File: config.mk
export PLATFORM = asap7
export DESIGN_NAME = gfx_fb_writer
export DESIGN_NICKNAME = d
export VERILOG_FILES = /design/src/rtl/gfx_fb_writer_pkg.sv /design/src/rtl/gfx_fb_writer_pipe_reg.sv /design/src/rtl/gfx_fb_writer.sv
export SDC_FILE = /design/constraint.sdc
export NUM_CORES = 1
export LEC_CHECK = 0
export BUFFER_PORTS_ARGS = -buffer_cell BUFx4_ASAP7_75t_R
export CORE_MARGIN = 2
export CORE_UTILIZATION = 42
export CORNER = TC
export DETAILED_ROUTE_END_ITERATION = 8
export PLACE_DENSITY = 0.65
export SYNTH_ARGS = -nofsm -noshare
export SYNTH_HDL_FRONTEND = slang
export SYNTH_SLANG_ARGS = --single-unit
File: constraint.sdc
# times in ps, capacitances in fF
create_clock -name clk -period 2380 [get_ports clk]
set_clock_uncertainty 20 [all_clocks]
set_input_delay 357 -clock clk [delete_from_list [all_inputs] [get_ports clk]]
set_output_delay 357 -clock clk [all_outputs]
set_load 2 [all_outputs]
File: src/rtl/gfx_fb_writer_pkg.sv
// Shared width helpers for the framebuffer writer.
package gfx_fb_writer_pkg;

  localparam int unsigned H_WIDTH_DEF     = 12;
  localparam int unsigned V_WIDTH_DEF     = 12;
  localparam int unsigned PIXEL_WIDTH_DEF = 12;
  localparam int unsigned ADDR_WIDTH_DEF  = 20;

  // Full y*h+x product width before truncation to the address bus.
  function automatic int unsigned prod_width(input int unsigned h_w, input int unsigned v_w);
    return h_w + v_w;
  endfunction

endpackage

File: src/rtl/gfx_fb_writer_pipe_reg.sv
// Generic single-entry valid/ready register slice.
module gfx_pipe_reg #(
  parameter int DATA_WIDTH = 8
) (
  input  logic                  clk,
  input  logic                  rst,
  input  logic                  in_valid,
  input  logic [DATA_WIDTH-1:0] in_data,
  output logic                  in_ready,
  output logic                  out_valid,
  output logic [DATA_WIDTH-1:0] out_data,
  input  logic                  out_ready
);

  assign in_ready = !out_valid || out_ready;

  always_ff @(posedge clk) begin
    if (rst) begin
      out_valid <= 1'b0;
    end else if (in_ready) begin
      out_valid <= in_valid;
      if (in_valid) out_data <= in_data;
    end
  end

endmodule

File: src/rtl/gfx_fb_writer.sv
// Pixel stream sink: range-checks (x, y, pixel) beats and issues linear
// framebuffer writes at y*h_visible + x through a two-stage pipeline.
module gfx_fb_writer
  import gfx_fb_writer_pkg::*;
#(
  parameter int H_WIDTH     = H_WIDTH_DEF,
  parameter int V_WIDTH     = V_WIDTH_DEF,
  parameter int PIXEL_WIDTH = PIXEL_WIDTH_DEF,
  parameter int ADDR_WIDTH  = ADDR_WIDTH_DEF
) (
  input  logic                   clk,
  input  logic                   rst,
  input  logic                   s_gfx_valid,
  input  logic [H_WIDTH-1:0]     s_gfx_x,
  input  logic [V_WIDTH-1:0]     s_gfx_y,
  input  logic [PIXEL_WIDTH-1:0] s_gfx_pixel,
  output logic                   s_gfx_ready,
  output logic                   m_mem_valid,
  output logic [ADDR_WIDTH-1:0]  m_mem_addr,
  output logic [PIXEL_WIDTH-1:0] m_mem_data,
  input  logic                   m_mem_ready,
  input  logic [H_WIDTH-1:0]     h_visible,
  input  logic [V_WIDTH-1:0]     v_visible,
  output logic                   frame_done,
  output logic                   oob_drop
);

  localparam int PROD_W = int'(prod_width(H_WIDTH, V_WIDTH));
  localparam int A_W    = 2 + PIXEL_WIDTH + H_WIDTH + V_WIDTH;
  localparam int B_W    = 1 + PIXEL_WIDTH + ADDR_WIDTH;

  logic                   in_range_d;
  logic                   last_d;
  logic [A_W-1:0]         a_in_data;
  logic                   a_in_ready;
  logic                   a_valid;
  logic [A_W-1:0]         a_data;
  logic                   a_out_ready;
  logic                   a_in_range;
  logic                   a_last;
  logic [PIXEL_WIDTH-1:0] a_pixel;
  logic [H_WIDTH-1:0]     a_x;
  logic [V_WIDTH-1:0]     a_y;
  logic [PROD_W-1:0]      full_addr;
  logic                   b_in_valid;
  logic                   b_in_ready;
  logic [B_W-1:0]         b_in_data;
  logic [B_W-1:0]         b_data;
  logic                   b_last;

  // With h_visible==0 the last compare can alias, but in_range masks it.
  assign in_range_d = (s_gfx_x < h_visible) && (s_gfx_y < v_visible);
  assign last_d     = (s_gfx_x == h_visible - H_WIDTH'(1)) &&
                      (s_gfx_y == v_visible - V_WIDTH'(1));
  assign a_in_data  = {last_d, in_range_d, s_gfx_pixel, s_gfx_x, s_gfx_y};

  assign s_gfx_ready = a_in_ready && !rst;

  gfx_pipe_reg #(.DATA_WIDTH(A_W)) u_stage_a (
    .clk       (clk),
    .rst       (rst),
    .in_valid  (s_gfx_valid),
    .in_data   (a_in_data),
    .in_ready  (a_in_ready),
    .out_valid (a_valid),
    .out_data  (a_data),
    .out_ready (a_out_ready)
  );

  assign {a_last, a_in_range, a_pixel, a_x, a_y} = a_data;

  // Out-of-range beats leave stage A without needing room in stage B.
  assign a_out_ready = b_in_ready || !a_in_range;
  assign b_in_valid  = a_valid && a_in_range;
  assign full_addr   = PROD_W'(a_y) * PROD_W'(h_visible) + PROD_W'(a_x);
  assign b_in_data   = {a_last, a_pixel, ADDR_WIDTH'(full_addr)};

  gfx_pipe_reg #(.DATA_WIDTH(B_W)) u_stage_b (
    .clk       (clk),
    .rst       (rst),
    .in_valid  (b_in_valid),
    .in_data   (b_in_data),
    .in_ready  (b_in_ready),
    .out_valid (m_mem_valid),
    .out_data  (b_data),
    .out_ready (m_mem_ready)
  );

  assign {b_last, m_mem_data, m_mem_addr} = b_data;

  assign oob_drop = a_valid && !a_in_range && !rst;

  always_ff @(posedge clk) begin
    if (rst) begin
      frame_done <= 1'b0;
    end else begin
      frame_done <= m_mem_valid && m_mem_ready && b_last;
    end
  end

endmodule
==> results of run 1 <==
## worst min path at each step
stage / startpoint / to / slack (ps)
floorplan: u_stage_a.out_data[37]$_DFFE_PP_ / u_stage_a.out_data[37]$_DFFE_PP_ / 30
global placement: u_stage_a.out_data[37]$_DFFE_PP_ / u_stage_a.out_data[37]$_DFFE_PP_ / 32
detailed placement: u_stage_b.out_data[32]$_DFFE_PP_ / u_stage_b.out_data[32]$_DFFE_PP_ / 33
CTS: u_stage_b.out_data[32]$_DFFE_PP_ / u_stage_b.out_data[32]$_DFFE_PP_ / 32
global route: u_stage_b.out_data[32]$_DFFE_PP_ / u_stage_b.out_data[32]$_DFFE_PP_ / 33
finish: u_stage_a.out_data[37]$_DFFE_PP_ / u_stage_a.out_data[37]$_DFFE_PP_ / 32
## flip-flops by register name (all words and copies together) (netlist names)
| register | flops |
|---|---|
| frame_done | 1 |
| u_stage_a.out_data | 38 |
| u_stage_a.out_valid | 1 |
| u_stage_b.out_data | 33 |
| u_stage_b.out_valid | 1 |
## kinds of logic (layout without fill, tap and decap cells)
logic type,Yosys count,count (layout),synth area share [%]
xor gates and xnor gates,89,89,11.3
buffers and inverters,302,337,12.7
and+or+nand+nor,346,346,24.5
DFF,74,74,17.0
adders and majority gates,133,133,19.5
AOI/OAI and AO/OA,174,174,15.0
## per-stage QoR
| step | worst slack, ps | cells | utilization (%) | hold WS (ps) |
|---|---|---|---|---|
| finish | 1328 | 1279 | 46.5 | 31.7 |
| floorplan | 1306 | 1118 | - | 29.5 |
| CTS | 1331 | 1279 | 46.5 | 32.1 |
| global route | 1307 | 1279 | 46.5 | 33.4 |
| global placement | 1275 | 1263 | 45.7 | 31.8 |
| detailed placement | 1255 | 1263 | 45.7 | 32.8 |
## cell usage after synthesis (7+ instances only)
| cell | n |
|---|---|
| INVx1 | 215 |
| AND2x2 | 120 |
| FAx1 | 101 |
| BUFx2 | 75 |
| DFFHQNx1 | 74 |
| NAND2x1 | 57 |
| AO21x1 | 55 |
| OA21x2 | 49 |
| XNOR2x2 | 49 |
| NOR2x1 | 45 |
| XOR2x2 | 34 |
| MAJx2 | 32 |
| AND3x1 | 31 |
| OA211x2 | 31 |
| OR2x2 | 27 |
| OR3x1 | 27 |
| OR4x1 | 17 |
| AND4x1 | 12 |
| OAI21x1 | 8 |
| AO221x1 | 7 |
## area by class of cell
cell class | instances | area share, %
multi-input combinational | 742 | 65.2
sequential | 74 | 15.7
timing repair buffer | 101 | 7.50
inverter | 220 | 7.12
tap | 126 | 2.68
clock buffer | 10 | 0.989
clock inverter | 6 | 0.787
## metal layers
| metal | wire length, um | vias to the layer above | GRT usage (%) |
|---|---|---|---|
| M1 | - | 3313 | - |
| M2 | 1050 | 4735 | 16.9 |
| M3 | 1160 | 473 | 12.7 |
| M4 | 306 | 63 | 2.76 |
| M5 | 58 | 0 | 1.29 |
| M6 | 0 | 0 | 0 |
| M7 | 0 | - | 0 |
## critical path, cell delays in order
cell     delay (ps)
BUFx4            35
AND2x2           30
FAx1             68
FAx1             80
FAx1            137
AOI21x1          40
FAx1            122
INVx1            33
OR5x1            27
AND4x2           41
OA211x2          34
OA31x2           31
XNOR2x1          21
AO21x2           21
## placed cells by master, fill, tap and decap left out, types with 4 or more instances in the layout
cell,instances
INVx1,215
AND2x2,120
BUFx4,108
FAx1,101
DFFHQNx1,74
NAND2x1,57
AO21x1,55
XNOR2x2,49
OA21x2,49
NOR2x1,45
XOR2x2,34
MAJx2,32
AND3x1,31
OA211x2,31
OR2x2,27
OR3x1,27
OR4x1,17
AND4x1,12
OAI21x1,8
AO221x1,7
AOI21x1,5
XNOR2x1,5
AO22x1,4
## power breakdown
group	switching [mW]	total (mW)	internal, mW	leakage [nW]
combinational	0.182	0.370	0.187	90.3
clock	0.0161	0.0288	0.0127	2.62
sequential	0.00555	0.0599	0.0543	16.9
==> flow_summary.yaml, run 1 <==
worst_setup_path:
  r2r_setup_slack_ps: 1546
  reg2reg_to: "u_stage_b.out_data[16]$_DFFE_PP_"
  r2r_cells: 14
  path_max_fanout: 17
  crit_end: "u_stage_b.out_data[16]$_DFFE_PP_"
  critPathLaunch: "h_visible[1]"
  criticalPathCategory: "in -> reg"
  cp-start-kind: "input port"
  arrival_ps: 1084
  setup.worst_path.end_class: "flop"
  timing.rr.start: "u_stage_a.out_data[5]$_DFFE_PP_"
  cp_data_required_time_ps: 2413
global_routing:
  grtUsageTotal_pct: 6.89
  grt_pass1_vias: 8096
  grt_pass1_wl_mm: 4.13
  grt_max_degree: 45
  grt.overflow.total: 0
min_path:
  whs_path_depth: 1
  min_path_type: "reg -> reg"
synthesis:
  ys_seq_area_share_pct: 17.0
  yosys-top-cells-area: "DFFHQNx1, FAx1, AND2x2"
  yosys_warnings: 1
  synth_top_area_share_pct: 17.0
  yosys.area.top_type: "DFFHQNx1"
  synthCells: 1118
  ys_ff_latch: 74
  synth_nets: 1283
  syn_area_um2: 127
  syn_area_per_cell_um2: 0.114
  synthFlopType: "DFFHQNx1"
  ys_types: 42
  async_reset_ff_share_pct: 0
clocking:
  clkSinkCount: 74
  cts_setup_buffers: 0
  cts-root-buf: "BUFx4"
  tritoncts: "built"
  clk_path_buf_depth: 2
  numCtsBuffers: 9
  cts_resized: 0
  cts.clk_slew.worst_paths_ps: 26
  htree_num_levels: 3
  clock_latency_ps: 68
  holdBufCountCts: 0
floorplanning:
  die_height_um: 21.4
  dieArea_um2: 458
  die_w_um: 21.4
  fp-row-count: 63
  io_pins: 100
  fp.coreArea_um2: 295
  start_util_pct: 43.1
power:
  ir_drop_mv: 1.42
  p_total_mw: 0.458
  cellLeakagePower_nw: 110
  p_per_area_mw_per_mm2: 3340
sta:
  tightest_slew_ps: 185
  fmax_mhz: 951
  fin_crit_ps: 1052
  relSlewSlack_pct: 42.1
  setup_viol: 0
  fin_crit_sh_pct: 44.2
  hold_viol: 0
  rsz0062_at_grt: "false"
  finalMaxSlewViolations: 0
  timing.setup.tns_ps: 0
drt:
  drc_errors: 0
  vias: 8584
  ant_nets: 0
  drt-initial-drc-count: 278
  firstDrtPassIters: 4
  vias_per_cell: 6.71
  totalWireLength_mm: 2.57
  wl_per_cell_um: 2.01
flow_run:
  maxCapViolCount: 0
finish:
  diodes: 0
  multi_input_area_um2: 89.4
  fillCellCount: 1588
  finalNetCount: 1313
  layout-drive-gt1-share_pct: 41.5
  fin_area_um2: 137
  regArea_um2: 21.6
  area_growth_pct: 7.93
placement:
  portBuffers: 99
  place.gp.congestion: 0.584
  dpl-instance-area_um2: 135
  hpwl_mm: 2.14
outcome:
  outcome: "finished clean"
No activity file was read; power rests on OpenSTA's default activity.
==> inputs of run 2 (changes only) <==
--- a/config.mk
+++ b/config.mk
@@ -5,6 +5,7 @@
 export SDC_FILE = /design/constraint.sdc
 export NUM_CORES = 1
 export LEC_CHECK = 0
+export ABC_AREA = 1
 export BUFFER_PORTS_ARGS = -buffer_cell BUFx4_ASAP7_75t_R
 export CORE_MARGIN = 2
 export CORE_UTILIZATION = 42
==> constraint.sdc (replaced) <==
# times in ps, capacitances in fF
create_clock -name clk -period 974 [get_ports clk]
set_clock_uncertainty 20 [all_clocks]
set_input_delay 146.1 -clock clk [delete_from_list [all_inputs] [get_ports clk]]
set_output_delay 146.1 -clock clk [all_outputs]
set_load 2 [all_outputs]
==> flow_summary.yaml, run 2 <==
outcome:
  outcome: "finished clean"
drt:
  ant_nets: 0
  vias_per_cell: 6.44
  firstDrtPassIters: 4
  totalWireLength_mm: 2.57
  wl_per_cell_um: 1.96
  drc_errors: 0
  vias: 8443
  drt-initial-drc-count: 193
finish:
  layout-drive-gt1-share_pct: 23.6
  mostFrequentLayoutCell: "INVx1"
  final_cell_mix: "INVx1, NOR2x1, BUFx4"
  fin_area_um2: 135
  largestRegisters: "u_stage_a.out_data: 38 flops, u_stage_b.out_data: 33 flops"
  fillCellCount: 1599
  area_growth_pct: 8.89
  largest_reg_flops: 38
  finalNetCount: 1345
  top_register: "u_stage_a.out_data"
  diodes: 0
synthesis:
  synthFlopType: "DFFHQNx1"
  yosys-top-cells-area: "DFFHQNx1, FAx1, NOR2x1"
  syn_area_um2: 124
  synthCells: 1132
  synth_top_area_share_pct: 17.4
  yosys.area.top_type: "DFFHQNx1"
  ys_seq_area_share_pct: 17.4
  yosys_warnings: 1
  synth_most_common_cell: "INVx1"
  syn_area_per_cell_um2: 0.110
  async_reset_ff_share_pct: 0
  ys_types: 36
  ys_ff_latch: 74
  synth_common_cells: "INVx1, NOR2x1, FAx1"
  synth_nets: 1297
worst_setup_path:
  setup.worst_path.end_class: "flop"
  critical_path.max_stage_delay_ps: 131
  r2r_setup_slack_ps: 104
  path_cells: "INVx1, NAND2x1, FAx1, INVx1, FAx1, FAx1, INVx1, FAx1, INVx1, FAx1, INVx1, NAND2x1, OAI21x1, AOI21x1, AOI21x1, OAI21x1, NAND2x1, XOR2x2, AOI21x1"
  criticalPathCategory: "reg -> reg"
  slowest_stage: "FAx1"
  path_max_fanout: 9
  cp-start-kind: "flop"
  path_buf_inv: 5
  cp_data_required_time_ps: 1005
  arrival_ps: 901
  path_delay_family: "adder cells"
sta:
  relSlewSlack_pct: 43.0
  tightest_slew_ps: 182
  timing.setup.tns_ps: 0
  rsz0062_at_grt: "false"
  fin_crit_ps: 870
  fmax_mhz: 1150
  finalMaxSlewViolations: 0
  fin_crit_sh_pct: 89.3
  setup_viol: 0
  hold_viol: 0
floorplanning:
  fp-row-count: 63
  dieArea_um2: 449
  die_w_um: 21.2
  fp.coreArea_um2: 291
  start_util_pct: 42.7
  die_height_um: 21.2
  io_pins: 100
power:
  p_per_area_mw_per_mm2: 8480
  cellLeakagePower_nw: 99.5
  ir_drop_mv: 3.50
  p_total_mw: 1.15
placement:
  dpl-instance-area_um2: 133
  place.gp.congestion: 0.584
  portBuffers: 99
  hpwl_mm: 2.21
clocking:
  cts-root-buf: "BUFx4"
  tritoncts: "built"
  cts_setup_buffers: 0
  htree_num_levels: 3
  holdBufCountCts: 0
  clk_path_buf_depth: 2
  numCtsBuffers: 9
  clkSinkCount: 74
  clock_latency_ps: 67
  cts.clk_slew.worst_paths_ps: 29
  cts_resized: 0
global_routing:
  grt_max_degree: 40
  grt_pass1_wl_mm: 4.15
  grtUsageTotal_pct: 7.05
  grt_pass1_vias: 8020
  grt.overflow.total: 0
min_path:
  min_path_type: "reg -> reg"
flow_run:
  maxCapViolCount: 0
run 2: cell type report:
class,count,area (um2),area share (%)
Clock buffer,10,1.04,0.765
Clock inverter,6,0.816,0.603
Inverter,256,11.3,8.38
Multi-Input combinational cell,731,86.0,63.5
Sequential cell,74,21.6,15.9
Tap cell,126,3.67,2.72
Timing Repair Buffer,108,10.9,8.05
run 2: metal layers:
layer / routed length, um / global-route usage [%]
M2: 1010 / 16.3
M3: 1210 / 13.7
M4: 248 / 2.20
M5: 99 / 2.03
M6: 0 / 0
M7: 0 / 0
run 2: power breakdown:
group / internal, mW / switching (mW)
clock network: 0.0224 / 0.0377
registers: 0.132 / 0.0214
logic: 0.441 / 0.493
run 2: worst paths after layout:
path                               startpoint                          endpoint  cells after the start
max reg2reg   u_stage_a.out_data[7]$_DFFE_PP_  u_stage_b.out_data[16]$_DFFE_PP_                     19
min reg2reg  u_stage_b.out_data[12]$_DFFE_PP_  u_stage_b.out_data[12]$_DFFE_PP_                      1
max           u_stage_a.out_data[7]$_DFFE_PP_  u_stage_b.out_data[16]$_DFFE_PP_                     19
min          u_stage_b.out_data[12]$_DFFE_PP_  u_stage_b.out_data[12]$_DFFE_PP_                      1
run 2: stage by stage:
step           cells  hold slack (ps)  utilization, %  setup slack, ps
3_5_place_dp    1295             32.1            45.8             56.0
6_report        1311             30.9            46.5              104
3_3_place_gp    1295             31.7            45.8             64.3
2_1_floorplan   1132             30.2               -             30.0
4_1_cts         1311             31.6            46.5              110
5_1_grt         1311             33.0            46.5             60.0
run 2: worst reg2reg max path: cells and delay by family (launching register included):
| kind | cells | stage delay, ps |
|---|---|---|
| AND/OR/NAND/NOR | 3 | 80 |
| flip-flops | 1 | 105 |
| buffers and inverters | 5 | 163 |
| AO/OA/AOI/OAI | 5 | 103 |
| adder cells (fa/ha/maj) | 5 | 355 |
| XOR/XNOR | 1 | 28 |
run 2: cells by family after synthesis:
family	Yosys count	synth area share (%)
buffers and inverters	327	13.4
AND/OR/NAND/NOR	350	25.5
flip-flops	74	17.4
adder cells (fa/ha/maj)	102	16.7
XOR/XNOR	80	10.3
AO/OA/AOI/OAI	199	16.6
==> inputs of run 3 (changes only) <==
--- a/config.mk
+++ b/config.mk
@@ -11,6 +11,7 @@
 export CORE_UTILIZATION = 42
 export CORNER = TC
 export DETAILED_ROUTE_END_ITERATION = 8
+export MAX_ROUTING_LAYER = M5
 export PLACE_DENSITY = 0.65
 export SYNTH_ARGS = -nofsm -noshare
 export SYNTH_HDL_FRONTEND = slang
==> flow_summary.yaml, run 3 (synthesis results as in run 2) <==
outcome:
  outcome: "finished clean"
power:
  ir_drop_mv: 4.39
  p_per_area_mw_per_mm2: 8520
  p_total_mw: 1.16
  cellLeakagePower_nw: 100
global_routing:
  top_usage_layer: "M2"
  m2_usage_pct: 16.2
  grt.overflow.total: 0
  grt_pass1_vias: 8013
  grtUsageTotal_pct: 9.15
  m4_usage_pct: 2.28
  use_m3_pct: 13.7
  grt_max_degree: 40
  grt_pass1_wl_mm: 4.13
drt:
  wl_m4_um: 232
  ant_nets: 0
  vias_per_cell: 6.35
  wl_m2_mm: 1.01
  wl_per_cell_um: 1.95
  drc_errors: 0
  vias: 8329
  firstDrtPassIters: 4
  drt-initial-drc-count: 181
  totalWireLength_mm: 2.56
  m3_length_mm: 1.21
clocking:
  cts-root-buf: "BUFx4"
  clk_path_buf_depth: 2
  cts_resized: 0
  clock_latency_ps: 67
  tritoncts: "built"
  numCtsBuffers: 9
  holdBufCountCts: 0
  clkSinkCount: 74
  cts_setup_buffers: 0
  htree_num_levels: 3
  cts.clk_slew.worst_paths_ps: 27
worst_setup_path:
  path_cells: "INVx1, NAND2x1, FAx1, INVx1, FAx1, FAx1, INVx1, FAx1, INVx1, FAx1, INVx1, NAND2x1, OAI21x1, AOI21x1, AOI21x1, OAI21x1, NAND2x1, XOR2x2, AOI21x1"
  setup.worst_path.end_class: "flop"
  path_buf_inv: 5
  slowest_stage: "FAx1"
  cp_data_required_time_ps: 1006
  critical_path.max_stage_delay_ps: 131
  arrival_ps: 895
  r2r_setup_slack_ps: 111
  path_delay_family: "adder cells"
  cp-start-kind: "flop"
  path_max_fanout: 9
  criticalPathCategory: "reg -> reg"
finish:
  largestRegisters: "u_stage_a.out_data: 38 flops, u_stage_b.out_data: 33 flops"
  layout-drive-gt1-share_pct: 23.6
  largest_reg_flops: 38
  diodes: 0
  final_cell_mix: "INVx1, NOR2x1, BUFx4"
  area_growth_pct: 9.16
  top_register: "u_stage_a.out_data"
  finalNetCount: 1345
  mostFrequentLayoutCell: "INVx1"
  fillCellCount: 1641
floorplanning:
  die_w_um: 21.2
  fp.coreArea_um2: 291
  dieArea_um2: 449
  start_util_pct: 42.7
  fp-row-count: 63
  die_height_um: 21.2
  io_pins: 100
sta:
  fin_crit_sh_pct: 88.6
  rsz0062_at_grt: "false"
  fin_crit_ps: 863
  hold_viol: 0
  relSlewSlack_pct: 44.1
  tightest_slew_ps: 179
  setup_viol: 0
  fmax_mhz: 1160
  whs_ps: 31.1
  finalMaxSlewViolations: 0
  timing.setup.tns_ps: 0
placement:
  place.gp.congestion: 0.648
  portBuffers: 99
  hpwl_mm: 2.20
flow_run:
  maxCapViolCount: 0
min_path:
  min_path_type: "reg -> reg"
-- run 3: area by class of cell --
class	count	area [um2]	share of cell area, %
Clock inverter	5	0.714	0.527
Timing Repair Buffer	108	10.9	8.03
Clock buffer	11	1.47	1.09
Tap cell	126	3.67	2.71
Sequential cell	74	21.6	15.9
Inverter	256	11.3	8.36
Multi-Input combinational cell	731	86.0	63.4
-- run 3: path summary, 6_finish.rpt --
path | from | cells after the start | to
worst min register to register | u_stage_b.out_data[12]$_DFFE_PP_ | 1 | u_stage_b.out_data[12]$_DFFE_PP_
worst max register to register | u_stage_a.out_data[7]$_DFFE_PP_ | 19 | u_stage_b.out_data[16]$_DFFE_PP_
worst max-delay path | u_stage_a.out_data[7]$_DFFE_PP_ | 19 | u_stage_b.out_data[16]$_DFFE_PP_
worst min-delay path | u_stage_b.out_data[12]$_DFFE_PP_ | 1 | u_stage_b.out_data[12]$_DFFE_PP_
-- run 3: report_power, final --
group | internal, mW | switching, mW | total (mW) | leakage, nW
combinational | 0.441 | 0.492 | 0.933 | 80.6
clock | 0.0319 | 0.0379 | 0.0699 | 2.56
sequential | 0.132 | 0.0214 | 0.153 | 16.9
-- run 3: per-stage QoR --
step                      std cells  setup slack [ps]  utilization (%)  cell area, um2
after floorplan                1132              30.0                -             124
after global placement         1295              64.3             45.8             133
after detailed placement       1295              53.7             45.8             133
after CTS                      1311               102             46.6             136
after global routing           1311              56.8             46.6             136
final                          1311               111             46.6             136
-- run 3: routing by layer --
metal	vias up	part of all wire, %
M1	3263	-
M6	0	0
M4	81	9.1
M2	4566	39
M5	0	4.3
M7	-	0
M3	419	47
